## src/rtl/alu_arbiter_if.sv

```systemverilog
// Client request/response handshakes and the ALU operand/result bus of alu_arbiter.
// slave is the arbiter's view; master is the clients-plus-ALU side.
interface alu_arbiter_if #(
  parameter int DATA_W = 4
);
  logic              req0_valid;
  logic              req0_ready;
  logic [DATA_W-1:0] req0_a;
  logic [DATA_W-1:0] req0_b;
  logic [1:0]        req0_op;
  logic              req1_valid;
  logic              req1_ready;
  logic [DATA_W-1:0] req1_a;
  logic [DATA_W-1:0] req1_b;
  logic [1:0]        req1_op;
  logic              rsp0_valid;
  logic              rsp0_ready;
  logic              rsp1_valid;
  logic              rsp1_ready;
  logic [DATA_W-1:0] rsp_result;
  logic              rsp_carry;
  logic [DATA_W-1:0] alu_a;
  logic [DATA_W-1:0] alu_b;
  logic [1:0]        alu_op;
  logic [DATA_W-1:0] alu_result;
  logic              alu_carry;

  modport slave (
    input  req0_valid, req0_a, req0_b, req0_op,
    input  req1_valid, req1_a, req1_b, req1_op,
    output req0_ready, req1_ready,
    output rsp0_valid, rsp1_valid, rsp_result, rsp_carry,
    input  rsp0_ready, rsp1_ready,
    output alu_a, alu_b, alu_op,
    input  alu_result, alu_carry
  );

  modport master (
    output req0_valid, req0_a, req0_b, req0_op,
    output req1_valid, req1_a, req1_b, req1_op,
    input  req0_ready, req1_ready,
    input  rsp0_valid, rsp1_valid, rsp_result, rsp_carry,
    output rsp0_ready, rsp1_ready,
    input  alu_a, alu_b, alu_op,
    output alu_result, alu_carry
  );
endinterface

```

## src/rtl/alu_arbiter.sv

```systemverilog
// Round-robin arbiter/sequencer sharing one external 4-bit ALU between two clients:
// accept -> one EXEC cycle -> hold the captured result until the owner takes it.
module alu_arbiter #(
  parameter int unsigned PRIO_INIT = 0
) (
  input  logic         clk,
  input  logic         rst_n,
  output logic         busy,
  alu_arbiter_if.slave bus
);
  localparam int   DATA_W   = 4;
  localparam logic PRIO_RST = (PRIO_INIT != 0);

  typedef enum logic [1:0] {IDLE, EXEC, RESP} state_t;

  state_t            state, state_nxt;
  logic              prio;
  logic              owner;
  logic              grant0, grant1, accept;
  logic [DATA_W-1:0] a_p0, b_p0;
  logic [1:0]        op_p0;
  logic [DATA_W-1:0] result_p1;
  logic              carry_p1;

  assign grant0 = bus.req0_valid & (~prio | ~bus.req1_valid);
  assign grant1 = bus.req1_valid & ( prio | ~bus.req0_valid);
  assign accept = (state == IDLE) & (grant0 | grant1);

  assign bus.alu_a      = a_p0;
  assign bus.alu_b      = b_p0;
  assign bus.alu_op     = op_p0;
  assign bus.rsp_result = result_p1;
  assign bus.rsp_carry  = carry_p1;
  assign busy           = (state != IDLE);

  always_comb begin
    state_nxt      = state;
    bus.req0_ready = 1'b0;
    bus.req1_ready = 1'b0;
    bus.rsp0_valid = 1'b0;
    bus.rsp1_valid = 1'b0;
    case (state)
      IDLE: begin
        bus.req0_ready = grant0;
        bus.req1_ready = grant1;
        if (grant0 | grant1) state_nxt = EXEC;
      end
      EXEC: state_nxt = RESP;
      RESP: begin
        bus.rsp0_valid = ~owner;
        bus.rsp1_valid = owner;
        // only the owning client's ready can release the result
        if (owner ? bus.rsp1_ready : bus.rsp0_ready) state_nxt = IDLE;
      end
      default: state_nxt = IDLE;
    endcase
  end

  always_ff @(posedge clk or negedge rst_n) begin
    if (!rst_n) begin
      state     <= IDLE;
      prio      <= PRIO_RST;
      owner     <= 1'b0;
      a_p0      <= '0;
      b_p0      <= '0;
      op_p0     <= '0;
      result_p1 <= '0;
      carry_p1  <= 1'b0;
    end else begin
      state <= state_nxt;
      // p0: operands registered onto the ALU inputs at accept
      if (accept) begin
        a_p0  <= grant1 ? bus.req1_a  : bus.req0_a;
        b_p0  <= grant1 ? bus.req1_b  : bus.req0_b;
        op_p0 <= grant1 ? bus.req1_op : bus.req0_op;
        owner <= grant1;
        prio  <= ~grant1;
      end
      // p1: ALU output captured at the end of EXEC
      if (state == EXEC) begin
        result_p1 <= bus.alu_result;
        carry_p1  <= bus.alu_carry;
      end
    end
  end
endmodule

```

## src/flat_wrapper.sv

```systemverilog
// flat-port wrapper written by rule: the top's interface ports become plain ports
module alu_arbiter_flat 
#(
  parameter int unsigned PRIO_INIT = 0
)
  (clk, rst_n, busy, bus_req0_valid, bus_req0_a, bus_req0_b, bus_req0_op, bus_req1_valid, bus_req1_a, bus_req1_b, bus_req1_op, bus_req0_ready, bus_req1_ready, bus_rsp0_valid, bus_rsp1_valid, bus_rsp_result, bus_rsp_carry, bus_rsp0_ready, bus_rsp1_ready, bus_alu_a, bus_alu_b, bus_alu_op, bus_alu_result, bus_alu_carry);
  alu_arbiter_if bus_i ();
  input  logic clk;
  input  logic rst_n;
  output logic busy;
  input wire logic [$bits(bus_i.req0_valid)-1:0] bus_req0_valid;
  input wire logic [$bits(bus_i.req0_a)-1:0] bus_req0_a;
  input wire logic [$bits(bus_i.req0_b)-1:0] bus_req0_b;
  input wire logic [$bits(bus_i.req0_op)-1:0] bus_req0_op;
  input wire logic [$bits(bus_i.req1_valid)-1:0] bus_req1_valid;
  input wire logic [$bits(bus_i.req1_a)-1:0] bus_req1_a;
  input wire logic [$bits(bus_i.req1_b)-1:0] bus_req1_b;
  input wire logic [$bits(bus_i.req1_op)-1:0] bus_req1_op;
  output wire logic [$bits(bus_i.req0_ready)-1:0] bus_req0_ready;
  output wire logic [$bits(bus_i.req1_ready)-1:0] bus_req1_ready;
  output wire logic [$bits(bus_i.rsp0_valid)-1:0] bus_rsp0_valid;
  output wire logic [$bits(bus_i.rsp1_valid)-1:0] bus_rsp1_valid;
  output wire logic [$bits(bus_i.rsp_result)-1:0] bus_rsp_result;
  output wire logic [$bits(bus_i.rsp_carry)-1:0] bus_rsp_carry;
  input wire logic [$bits(bus_i.rsp0_ready)-1:0] bus_rsp0_ready;
  input wire logic [$bits(bus_i.rsp1_ready)-1:0] bus_rsp1_ready;
  output wire logic [$bits(bus_i.alu_a)-1:0] bus_alu_a;
  output wire logic [$bits(bus_i.alu_b)-1:0] bus_alu_b;
  output wire logic [$bits(bus_i.alu_op)-1:0] bus_alu_op;
  input wire logic [$bits(bus_i.alu_result)-1:0] bus_alu_result;
  input wire logic [$bits(bus_i.alu_carry)-1:0] bus_alu_carry;
  assign bus_i.req0_valid = bus_req0_valid;
  assign bus_i.req0_a = bus_req0_a;
  assign bus_i.req0_b = bus_req0_b;
  assign bus_i.req0_op = bus_req0_op;
  assign bus_i.req1_valid = bus_req1_valid;
  assign bus_i.req1_a = bus_req1_a;
  assign bus_i.req1_b = bus_req1_b;
  assign bus_i.req1_op = bus_req1_op;
  assign bus_req0_ready = bus_i.req0_ready;
  assign bus_req1_ready = bus_i.req1_ready;
  assign bus_rsp0_valid = bus_i.rsp0_valid;
  assign bus_rsp1_valid = bus_i.rsp1_valid;
  assign bus_rsp_result = bus_i.rsp_result;
  assign bus_rsp_carry = bus_i.rsp_carry;
  assign bus_i.rsp0_ready = bus_rsp0_ready;
  assign bus_i.rsp1_ready = bus_rsp1_ready;
  assign bus_alu_a = bus_i.alu_a;
  assign bus_alu_b = bus_i.alu_b;
  assign bus_alu_op = bus_i.alu_op;
  assign bus_i.alu_result = bus_alu_result;
  assign bus_i.alu_carry = bus_alu_carry;
  alu_arbiter #(.PRIO_INIT(PRIO_INIT)) u_core (.clk(clk), .rst_n(rst_n), .busy(busy), .bus(bus_i));
endmodule
```

## config.mk

```make
export PLATFORM = asap7
export DESIGN_NAME = alu_arbiter_flat
export DESIGN_NICKNAME = d
export VERILOG_FILES = /design/src/rtl/alu_arbiter_if.sv /design/src/rtl/alu_arbiter.sv /design/src/flat_wrapper.sv
export SDC_FILE = /design/constraint.sdc
export NUM_CORES = 1
export LEC_CHECK = 0
export BUFFER_PORTS_ARGS = -buffer_cell BUFx2_ASAP7_75t_R
export CAP_MARGIN = 30
export CELL_PAD_IN_SITES_DETAIL_PLACEMENT = 0
export CELL_PAD_IN_SITES_GLOBAL_PLACEMENT = 1
export CORE_MARGIN = 2
export CORE_UTILIZATION = 38
export CORNER = BC
export CTS_BUF_LIST = BUFx2_ASAP7_75t_R BUFx4_ASAP7_75t_R BUFx8_ASAP7_75t_R
export DETAILED_ROUTE_END_ITERATION = 7
export PLACE_DENSITY_LB_ADDON = 0.12
export SYNTH_ARGS = -nofsm -noshare
export SYNTH_HDL_FRONTEND = slang
export SYNTH_SLANG_ARGS = --single-unit
```

## constraint.sdc

```tcl
# times in ps, capacitances in fF
create_clock -name clk -period 175 [get_ports clk]
set_input_delay 8.75 -clock clk [delete_from_list [all_inputs] [get_ports clk]]
set_output_delay 8.75 -clock clk [all_outputs]
set_load 1 [all_outputs]
```

==> summary.md, run 1 <==
| Metric | Value |
|---|---|
| Worst path bufs/invs | 1 |
| CTS buffer count | 3 |
| Fin Setup TNS | 0 ps |
| Transition time of the tightest slew-check pin | 63.04 ps |
| First-pass GRT wire length | 611 um |
| Clock-pin slew of the registers on the worst-case setup and hold paths | 24 ps |
| Register area share after synthesis | 0.4881 |
| Peak supply drop | 10.35 mV |
| Cell family with most CP delay | flip-flops |
| GRT Util Overall | 0.04595 |
| Max Slew Vio Count | 0 |
| Layout Nets | 222 |
| Starting Density | 0.4035 |
| #FFs+latches synth | 19 |
| Routed via count | ~1300 |
| Core Util, Final | 0.6013 |
| Static Leak | 9.853 nW |
| Synthesized cell area | 14.76 um^2 |
| Total grt overflow | 0 |
| Worst skew pair latency | between 30 and 40 ps |
| Slowest cell delay on critical path | 47 ps |
| Slowest-stage cell, CP | DFFASRHQNx1 |
| Clock Tree Root | BUFx2 |
| DRC | 0 |
| M4 Use GR | 0.02385 |
| Fmax | a little over 6000 MHz |
| Fill count | slightly above 200 |
| RSZ-0062 raised after global routing | false |
| Hold WS | roughly 1.1 ps |
| Final ANT Viol Nets | 0 |
| Die Ht | 10.23 um |
| Critical path endpoint category | output pin |
| Endpoints failing setup | 0 |
| Iteration-0 DRC Markers | 10 |
| PD cells | 41930 nW/um^2 |
| Reg2reg end | u_core.bus.alu_b[0] |
| Pin count of the biggest net entering global routing | 20 |
| HP Class | in2async |
| Clk buf depth | 2 |
| Slew HR | 0.8030 |
| CTS tree | done |
| M2 Use GR | 0.08653 |
| Routed Wire Length | 377 um |
| Mapped Cells | just under 100 |
| Max_cap viols | 0 |
| Core area | around 37 um^2 |
| Gpl congestion | 0.5122 |
| Minimum clock period | about 160 ps |
| Placed wire-length estimate | 297.3 um |
| Crit path from | u_core.state[0] |
| Reg2reg path depth | 5 |
| Vias in the first global route | 1263 |
| WP data required | 166 ps |
| Setup CP Type | reg2out |
| Clock sink count | 19 |
| N_diodes | 0 |
| CP arrival | between 150 and 200 ps |
| Top Ports | 51 |
| GR Layer Usage M3 | 0.09022 |
| Mean Syn Cell Area | about 0.15 um^2 |
| CTS H-tree lvls | 1 |
| Final hold violation count | 0 |
| R2R Setup Slk | 29 ps |
| WL/cell | 1.611 um |
| Count of different cell masters after synthesis | 20 |
| Overall Power | about 0.00092 W |
| I/O Buffers | 50 |
| Critical path launch point type | flop |
| DRT Pass-1 Iters | 2 |
| Share of layout cells above drive strength 1 | 0.5368 |
| Width of the die | 10.23 um |
| Status | finished clean |
| Crit-path max FO | 6 |
| Ys Warns | 1 |
| GRT busiest layer | M3 |
| Crit-path cells | AND2x4, OA211x2, BUFx2 |
| Clock Skews | 2.116 ps |
| Via density | 5.346 |
| RR Startpoint | u_core.state[1] |
| DIE AREA | 104.7 um^2 |
| # rows | 22 |
| Period utilization | 0.9167 |
| Post-CTS setup buffers | 0 |
| Area grow syn2layout | 49.01% |
-- final cells by class --
| class | instances | area [um^2] | area share |
|---|---|---|---|
| Clock buffer | 4 | 0.2916 | 0.01326 |
| Inverter | 22 | 1.035 | 0.04708 |
| Multi-Input combinational cell | 52 | 5.919 | 0.2692 |
| Sequential cell | 19 | 7.203 | 0.3276 |
| Tap cell | 44 | 1.283 | 0.05836 |
| Tie cell | 19 | 0.8311 | 0.03780 |
| Timing Repair Buffer | 74 | 5.424 | 0.2467 |
-- cells in the mapped netlist, drive strengths merged --
library cell	number	area [um^2]
INV	22	1.035
NOR3	1	0.1604
TIEHI	1	0.04374
OA22	6	0.8748
AND3	7	0.6124
AO222	4	0.6998
OA21	6	0.6124
NAND2	8	0.6998
OA211	1	0.1166
DFFASRHQN	19	7.203
AO21	8	0.6998
BUF	5	0.7436
OAI21	8	0.9331
AND2	3	0.3208
-- how the worst max path moves through the flow --
stage | end | cells past startpoint
after floorplan | u_core.bus.alu_b[0] | 6
after global placement | u_core.bus.alu_a[3] | 3
after detailed placement | u_core.bus.alu_b[3] | 3
after CTS | bus_req1_ready | 3
after global routing | bus_rsp1_valid | 4
final | bus_req0_ready | 3
-- kinds of logic (layout without fill, tap and decap cells) --
logic type	after synthesis	count (layout)	synth area share
buf+inv	27	100	0.1206
flops	19	19	0.4881
compound gates	33	33	0.2668
simple gates	19	19	0.1215
other cells	1	19	0.002964
-- sequential cells by signal, summed over array words and instances (netlist names) --
| name | count |
|---|---|
| u_core.bus.alu_a | 4 |
| u_core.bus.alu_b | 4 |
| u_core.bus.rsp_result | 4 |
| u_core.bus.alu_op | 2 |
| u_core.state | 2 |
| u_core.bus.rsp_carry | 1 |
| u_core.owner | 1 |
| u_core.prio | 1 |
-- worst reg2reg max path: cells and delay by family (launching register included) --
kind	cells	stage delay [ps]
flops	1	48
buf+inv	1	23
simple gates	1	19
compound gates	3	54
-- through the flow --
step           worst slack [ps]  cell area (um^2)  std cells
3_3_place_gp              27.91             19.90        208
5_1_grt                   9.692             21.99        234
2_1_floorplan             22.60             15.54        117
4_1_cts                   1.513             21.93        234
3_5_place_dp              25.50             19.90        208
6_report                  14.57             21.99        234
-- repair_timing --
action                                  4_1_cts  5_1_grt
endpoints found under the setup margin        1        1
gates resized for setup                       1        1
hold endpoints to repair                     35        0
pin swaps                                     0        0
hold buffers                                 22        0
-- where the power goes --
part | leakage (nW) | total [W] | internal [W] | switching (W)
Sequential | 2.22 | 0.000317 | 0.000284 | 0.0000326
Combinational | 7.46 | 0.000524 | 0.000269 | 0.000256
Clock | 0.174 | 0.0000805 | 0.0000306 | 0.0000499
-- metal layers --
| metal | wire length [um] | part of all wire |
|---|---|---|
| M5 | 33 | 0.088 |
| M6 | 0 | 0 |
| M7 | 0 | 0 |
| M2 | 125 | 0.33 |
| M3 | 176 | 0.47 |
| M4 | 42 | 0.11 |
-- placed cells by master, fill, tap and decap left out, drive strengths merged --
cell type	count
BUF	78
OA22	6
OA21	6
NAND2	8
AND2	3
AO21	8
OA211	1
INV	22
AO222	4
DFFASRHQN	19
OAI21	8
NOR3	1
AND3	7
TIEHI	19
(Power assumes the default switching activity.)
==> run 2: changes to the inputs <==
--- a/config.mk
+++ b/config.mk
@@ -14,7 +14,7 @@
 export CORNER = BC
 export CTS_BUF_LIST = BUFx2_ASAP7_75t_R BUFx4_ASAP7_75t_R BUFx8_ASAP7_75t_R
 export DETAILED_ROUTE_END_ITERATION = 7
-export PLACE_DENSITY_LB_ADDON = 0.12
+export PLACE_DENSITY_LB_ADDON = 0.1
 export SYNTH_ARGS = -nofsm -noshare
 export SYNTH_HDL_FRONTEND = slang
 export SYNTH_SLANG_ARGS = --single-unit
==> run 2 against run 1 <==
Fmax down 0.61%. Largest cell class unchanged. Clock power down 3.6%. Register-to-register slack worse by 2 ps. Largest power group unchanged. Clock-buffer cell count down 1. Critical endpoint unchanged. First-iteration DRC count up 130%. Critical path depth unchanged. Sequential share of layout area down 0.087 points. Flip-flop and latch count unchanged.
==> summary.md, run 2 (synthesis results as in run 1) <==
| Metric | Value |
|---|---|
| Status | finished clean |
| I/O Buffers | 50 (unchanged) |
| # rows | 22 (unchanged) |
| Clock-pin slew of the registers on the worst-case setup and hold paths | 25 ps (about the same) |
| HP Class | in2async |
| Pin count of the biggest net entering global routing | 20 (unchanged) |
| Clock Tree Root | BUFx2 |
| Area grow syn2layout | 49.41% |
| WP data required | 166 ps (about the same) |
| PD cells | 41860 nW/um^2 (-0.16%) |
| CP arrival | 153 ps (about the same) |
| Max_cap viols | 0 (unchanged) |
| Width of the die | 10.23 um (unchanged) |
| Total grt overflow | 0 (unchanged) |
| Fin Setup TNS | 0 ps (unchanged) |
| Top Ports | 51 (unchanged) |
| Clock sink count | 19 (unchanged) |
| Clk buf depth | 2 (unchanged) |
| DRC | 0 (unchanged) |
| Most common cell after layout, fill and taps aside | BUFx2 |
| Final Worst Setup Slack | 13.58 ps (-0.9858 ps) |
| Layout Nets | 223 (+0.45%) |
| Minimum clock period | 161.4 ps (+0.9858 ps) |
| Critical path endpoint category | output pin |
| CTS H-tree lvls | 1 (unchanged) |
| M2 WL | 122 um (-2.4%) |
| GRT Util Overall | 0.04574 (-0.0002013) |
| Core area | 36.57 um^2 (unchanged) |
| Slew HR | 0.8069 (+0.003854) |
| Hold WS | 1.625 ps (+0.5598 ps) |
| Core Util, Final | 0.6029 (+0.001595) |
| Final ANT Viol Nets | 0 (unchanged) |
| Max Slew Vio Count | 0 (unchanged) |
| First-pass GRT wire length | 601 um (-1.6%) |
| Setup CP Type | reg2out |
| M3 Routed Length | 168 um (-4.5%) |
| Static Leak | 9.884 nW (+0.32%) |
| Starting Density | 0.4035 (unchanged) |
| Routed Wire Length | 380 um (+0.80%) |
| Overall Power | 0.0009228 W (+0.10%) |
| DIE AREA | 104.7 um^2 (unchanged) |
| Vias in the first global route | 1292 (+2.3%) |
| Crit-path max FO | 6 (unchanged) |
| Peak supply drop | 10.13 mV (-2.0%) |
| RSZ-0062 raised after global routing | false |
| Share of layout cells above drive strength 1 | 0.5393 (+0.002425) |
| Iteration-0 DRC Markers | 23 (+13) |
| CTS buffer count | 3 (unchanged) |
| Fmax | 6195 MHz (-0.61%) |
| Commonest cells after routing, fill and taps aside | BUFx2, INVx1, DFFASRHQNx1, TIEHIx1 |
| DRT Pass-1 Iters | 4 (+2) |
| Period utilization | 0.9224 (+0.005633) |
| Critical path launch point type | flop |
| N_diodes | 0 (unchanged) |
| Fill count | 203 (-0.49%) |
| Gpl congestion | 0.4913 (-4.1%) |
| Clock Skews | 2.907 ps (+0.7912 ps) |
| Via density | 5.374 (+0.53%) |
| Worst skew pair latency | 34 ps (about the same) |
| Routed wl M4 | 40 um (-4.8%) |
| Endpoints failing setup | 0 (unchanged) |
| WL/cell | 1.617 um (+0.37%) |
| Final hold violation count | 0 (unchanged) |
| Dpl ws | 24.36 ps (-1.138 ps) |
| Transition time of the tightest slew-check pin | 61.80 ps (-1.233 ps) |
| Die Ht | 10.23 um (unchanged) |
| Placed wire-length estimate | 301.2 um (+1.3%) |
| CTS tree | done |
| Routed via count | 1263 (+0.96%) |
[run 2: changes by cell type in the layout (fill, tap and decap cells not counted), sizes merged]
cell | previous run | this run
INV | 22 | 23
[run 2: layer usage]
layer,GRT usage,vias up,share of wire
M1,-,492,-
M2,0.08201,652,0.32
M3,0.08779,81,0.44
M4,0.02345,38,0.11
M5,0.03273,0,0.13
M6,0,0,0
M7,0,-,0
[run 2: through the flow]
step	cell area (um^2)	std cells
after floorplan	15.54	117
after global placement	19.90	208
after detailed placement	19.90	208
after CTS	22.05	235
after global routing	22.05	235
final	22.05	235
[run 2: repair_timing]
item / CTS / global route
endpoints found under the hold margin: 35 / 0
hold buffers: 23 / 0
gates resized for setup: 2 / 0
setup buffers: 0 / 0
endpoints found under the setup margin: 1 / 0
[run 2: worst paths after layout]
path / startpoint / end / slack (ps) / cells past startpoint
worst max-delay path: u_core.state[0] / bus_req0_ready / 14 / 3
worst min-delay path: rst_n / u_core.bus.rsp_result[1] / 2 / 3
max in group asynchronous: rst_n / u_core.bus.alu_a[2] / 158 / 3
worst min register to register: u_core.bus.rsp_result[3] / u_core.bus.rsp_result[3] / 48 / 2
min in group clk: bus_req1_op[0] / u_core.bus.alu_op[0] / 2 / 3
worst max register to register: u_core.state[1] / u_core.bus.alu_a[0] / 27 / 5
[run 2: power breakdown]
part	internal [W]	total (W)	leakage [nW]	switching (W)
logic	0.000272	0.000529	7.51	0.000258
clock network	0.0000253	0.0000776	0.163	0.0000523
registers	0.000284	0.000316	2.22	0.0000316
total	0.000581	0.000923	9.88	0.000342
[run 2: final cells by class]
class                           count  area, um^2  share of cell area
Sequential cell                    19       7.203              0.3267
Inverter                           22       1.035             0.04696
Tie cell                           19      0.8311             0.03770
Clock inverter                      1     0.05832            0.002645
Multi-Input combinational cell     52       5.919              0.2685
Clock buffer                        3      0.2187            0.009921
Timing Repair Buffer               75       5.497              0.2493
Tap cell                           44       1.283             0.05820
[run 2: worst max-delay path, stage by stage (launching register included)]
cell and delay, ps:
DFFASRHQNx1 48, AND2x4 20, OA211x2 32, BUFx2 18
==> run 3: changes to the inputs <==
==> constraint.sdc (replaced) <==
# times in ps, capacitances in fF
create_clock -name clk -period 160 [get_ports clk]
set_input_delay 8 -clock clk [delete_from_list [all_inputs] [get_ports clk]]
set_output_delay 8 -clock clk [all_outputs]
set_load 1 [all_outputs]
==> run 3 against run 2 <==
Final area rose by 3.6%. Clock power rose by 8.5%. First-iteration DRC count fell by 17%. Clock-buffer cell count did not move. Setup slack got worse by 8.5 ps. Sequential share of layout area fell by 1.1 points. Total power rose by 9.9%. Highest routed layer unchanged.
==> summary.md, run 3 (synthesis results as in run 1) <==
| Metric | Value |
|---|---|
| Fmax | around 6500 MHz |
| Crit-path max FO | 3 (-3) |
| Final instance area | 22.85 um^2 (+3.6%) |
| N_diodes | 0 (unchanged) |
| Max Slew Vio Count | 0 (unchanged) |
| Status | finished clean |
| RSZ-0062 raised after global routing | true |
| Total grt overflow | 0 (unchanged) |
| GRT Util Overall | 0.04574 (about the same) |
| Critical path endpoint category | output pin |
| Transition time of the tightest slew-check pin | 60.53 ps (-1.271 ps) |
| Final hold violation count | 0 (unchanged) |
| First-pass GRT wire length | 610 um (+1.5%) |
| CTS buffer count | 3 (unchanged) |
| Period utilization | 0.9685 |
| Routed via count | 1294 (+2.5%) |
| Critical path launch point type | flop |
| Most common cell after layout, fill and taps aside | BUFx2 |
| R2R Setup Slk | 14 ps (-13 ps) |
| Max_cap viols | 0 (unchanged) |
| Static Leak | 10.50 nW (+6.3%) |
| Layout Nets | 233 (+4.5%) |
| Worst skew pair latency | 34 ps (about the same) |
| Clock Tree Root | BUFx2 |
| Top Ports | 51 (unchanged) |
| Iteration-0 DRC Markers | 19 (-17%) |
| Via density | 5.282 (-1.7%) |
| Placed wire-length estimate | 295.4 um (-1.9%) |
| Peak supply drop | 12.73 mV (+26%) |
| Pin count of the biggest net entering global routing | 20 (unchanged) |
| WL/cell | 1.543 um (-4.6%) |
| Hold WS | 1.123 ps (-0.5018 ps) |
| Slew HR | 0.8108 (+0.003971) |
| CP arrival | 147 ps (-6 ps) |
| CTS H-tree lvls | 1 (unchanged) |
| Reg2reg path depth | 4 (-1) |
| Routed Wire Length | 378 um (-0.53%) |
| Area after DPL | 19.99 um^2 (+0.44%) |
| Vias in the first global route | 1308 (+1.2%) |
| Area grow syn2layout | 54.84% |
| Clock-pin slew of the registers on the worst-case setup and hold paths | 25 ps (about the same) |
| Gpl congestion | 0.4944 (+0.63%) |
| Clock Skews | 2.653 ps (-0.2538 ps) |
| DRT Pass-1 Iters | 2 (-2) |
| Commonest cells after routing, fill and taps aside | BUFx2, INVx1, DFFASRHQNx1, TIEHIx1 |
| # rows | 22 (unchanged) |
| DIE AREA | 104.7 um^2 (unchanged) |
| Clk buf depth | 2 (unchanged) |
| Endpoints failing setup | 0 (unchanged) |
| Width of the die | 10.23 um (unchanged) |
| HP Class | in2async |
| WP data required | 152 ps (-14 ps) |
| CTS tree | done |
| RR Startpoint | u_core.state[1] |
| Starting Density | 0.4035 (unchanged) |
| DRC | 0 (unchanged) |
| PD cells | 44400 nW/um^2 (+6.1%) |
| Final ANT Viol Nets | 0 (unchanged) |
| Setup CP Type | reg2out |
| Core area | 36.57 um^2 (unchanged) |
| Die Ht | 10.23 um (unchanged) |
| Reg2reg end | u_core.bus.alu_op[1] |
| Share of layout cells above drive strength 1 | 0.5622 (+0.02292) |
| Minimum clock period | approximately 150 ps |
| I/O Buffers | 50 (unchanged) |
| Clock sink count | 19 (unchanged) |
## run 3: worst max-delay path by stage
stage	startpoint	to
after global routing	u_core.state[0]	bus_req1_ready
after detailed placement	u_core.prio	u_core.bus.alu_op[1]
after CTS	u_core.prio	bus_req1_ready
final	u_core.state[0]	bus_req0_ready
after global placement	u_core.prio	u_core.bus.alu_op[0]
after floorplan	u_core.state[0]	u_core.bus.alu_b[0]
## run 3: area by class of cell
| cell class | instances | area [um^2] |
|---|---|---|
| tie | 19 | 0.8311 |
| sequential | 19 | 7.203 |
| fill | 221 | 13.72 |
| clock buffer | 3 | 0.2187 |
| clock inverter | 1 | 0.05832 |
| timing repair buffer | 85 | 6.299 |
| tap | 44 | 1.283 |
| multi-input combinational | 52 | 5.919 |
| inverter | 22 | 1.035 |
## run 3: power breakdown
| group | switching (W) | internal [W] | leakage, nW |
|---|---|---|---|
| registers | 0.0000340 | 0.000311 | 2.22 |
| logic | 0.000281 | 0.000304 | 8.12 |
| clock network | 0.0000566 | 0.0000276 | 0.163 |
| total | 0.000372 | 0.000643 | 10.5 |
## run 3: per-layer routing
layer,up-vias,track usage,share of wire,wire length (um)
M1,512,-,-,-
M2,658,0.08829,0.35,133
M3,86,0.09022,0.46,173
M4,38,0.01868,0.085,32
M5,0,0.02700,0.10,39
M6,0,0,0,0
M7,-,0,0,0
## run 3: repair_timing
item                                    CTS  global route
endpoints found under the setup margin    2             3
setup buffers                             2             2
hold endpoints to repair                 36             4
pin swaps                                 1             0
hold buffers                             23             5
gates resized for setup                   2             0
## run 3: critical path, stage by stage (launching register included)
cell         delay, ps
DFFASRHQNx1         48
AND2x4              20
OA211x2             29
BUFx2               15
## run 3: metrics by stage
stage                     setup WS (ps)  setup TNS [ps]  total power (W)  std cells  utilization
after floorplan                   7.600               0        0.0007597        117            -
after global routing           -0.05088        -0.05088         0.001062        245       0.6248
after CTS                         1.239               0         0.001008        238       0.6100
final                             5.044               0         0.001014        245       0.6248
after global placement            12.80               0        0.0008885        209       0.5467
after detailed placement          9.970               0        0.0008913        209       0.5467
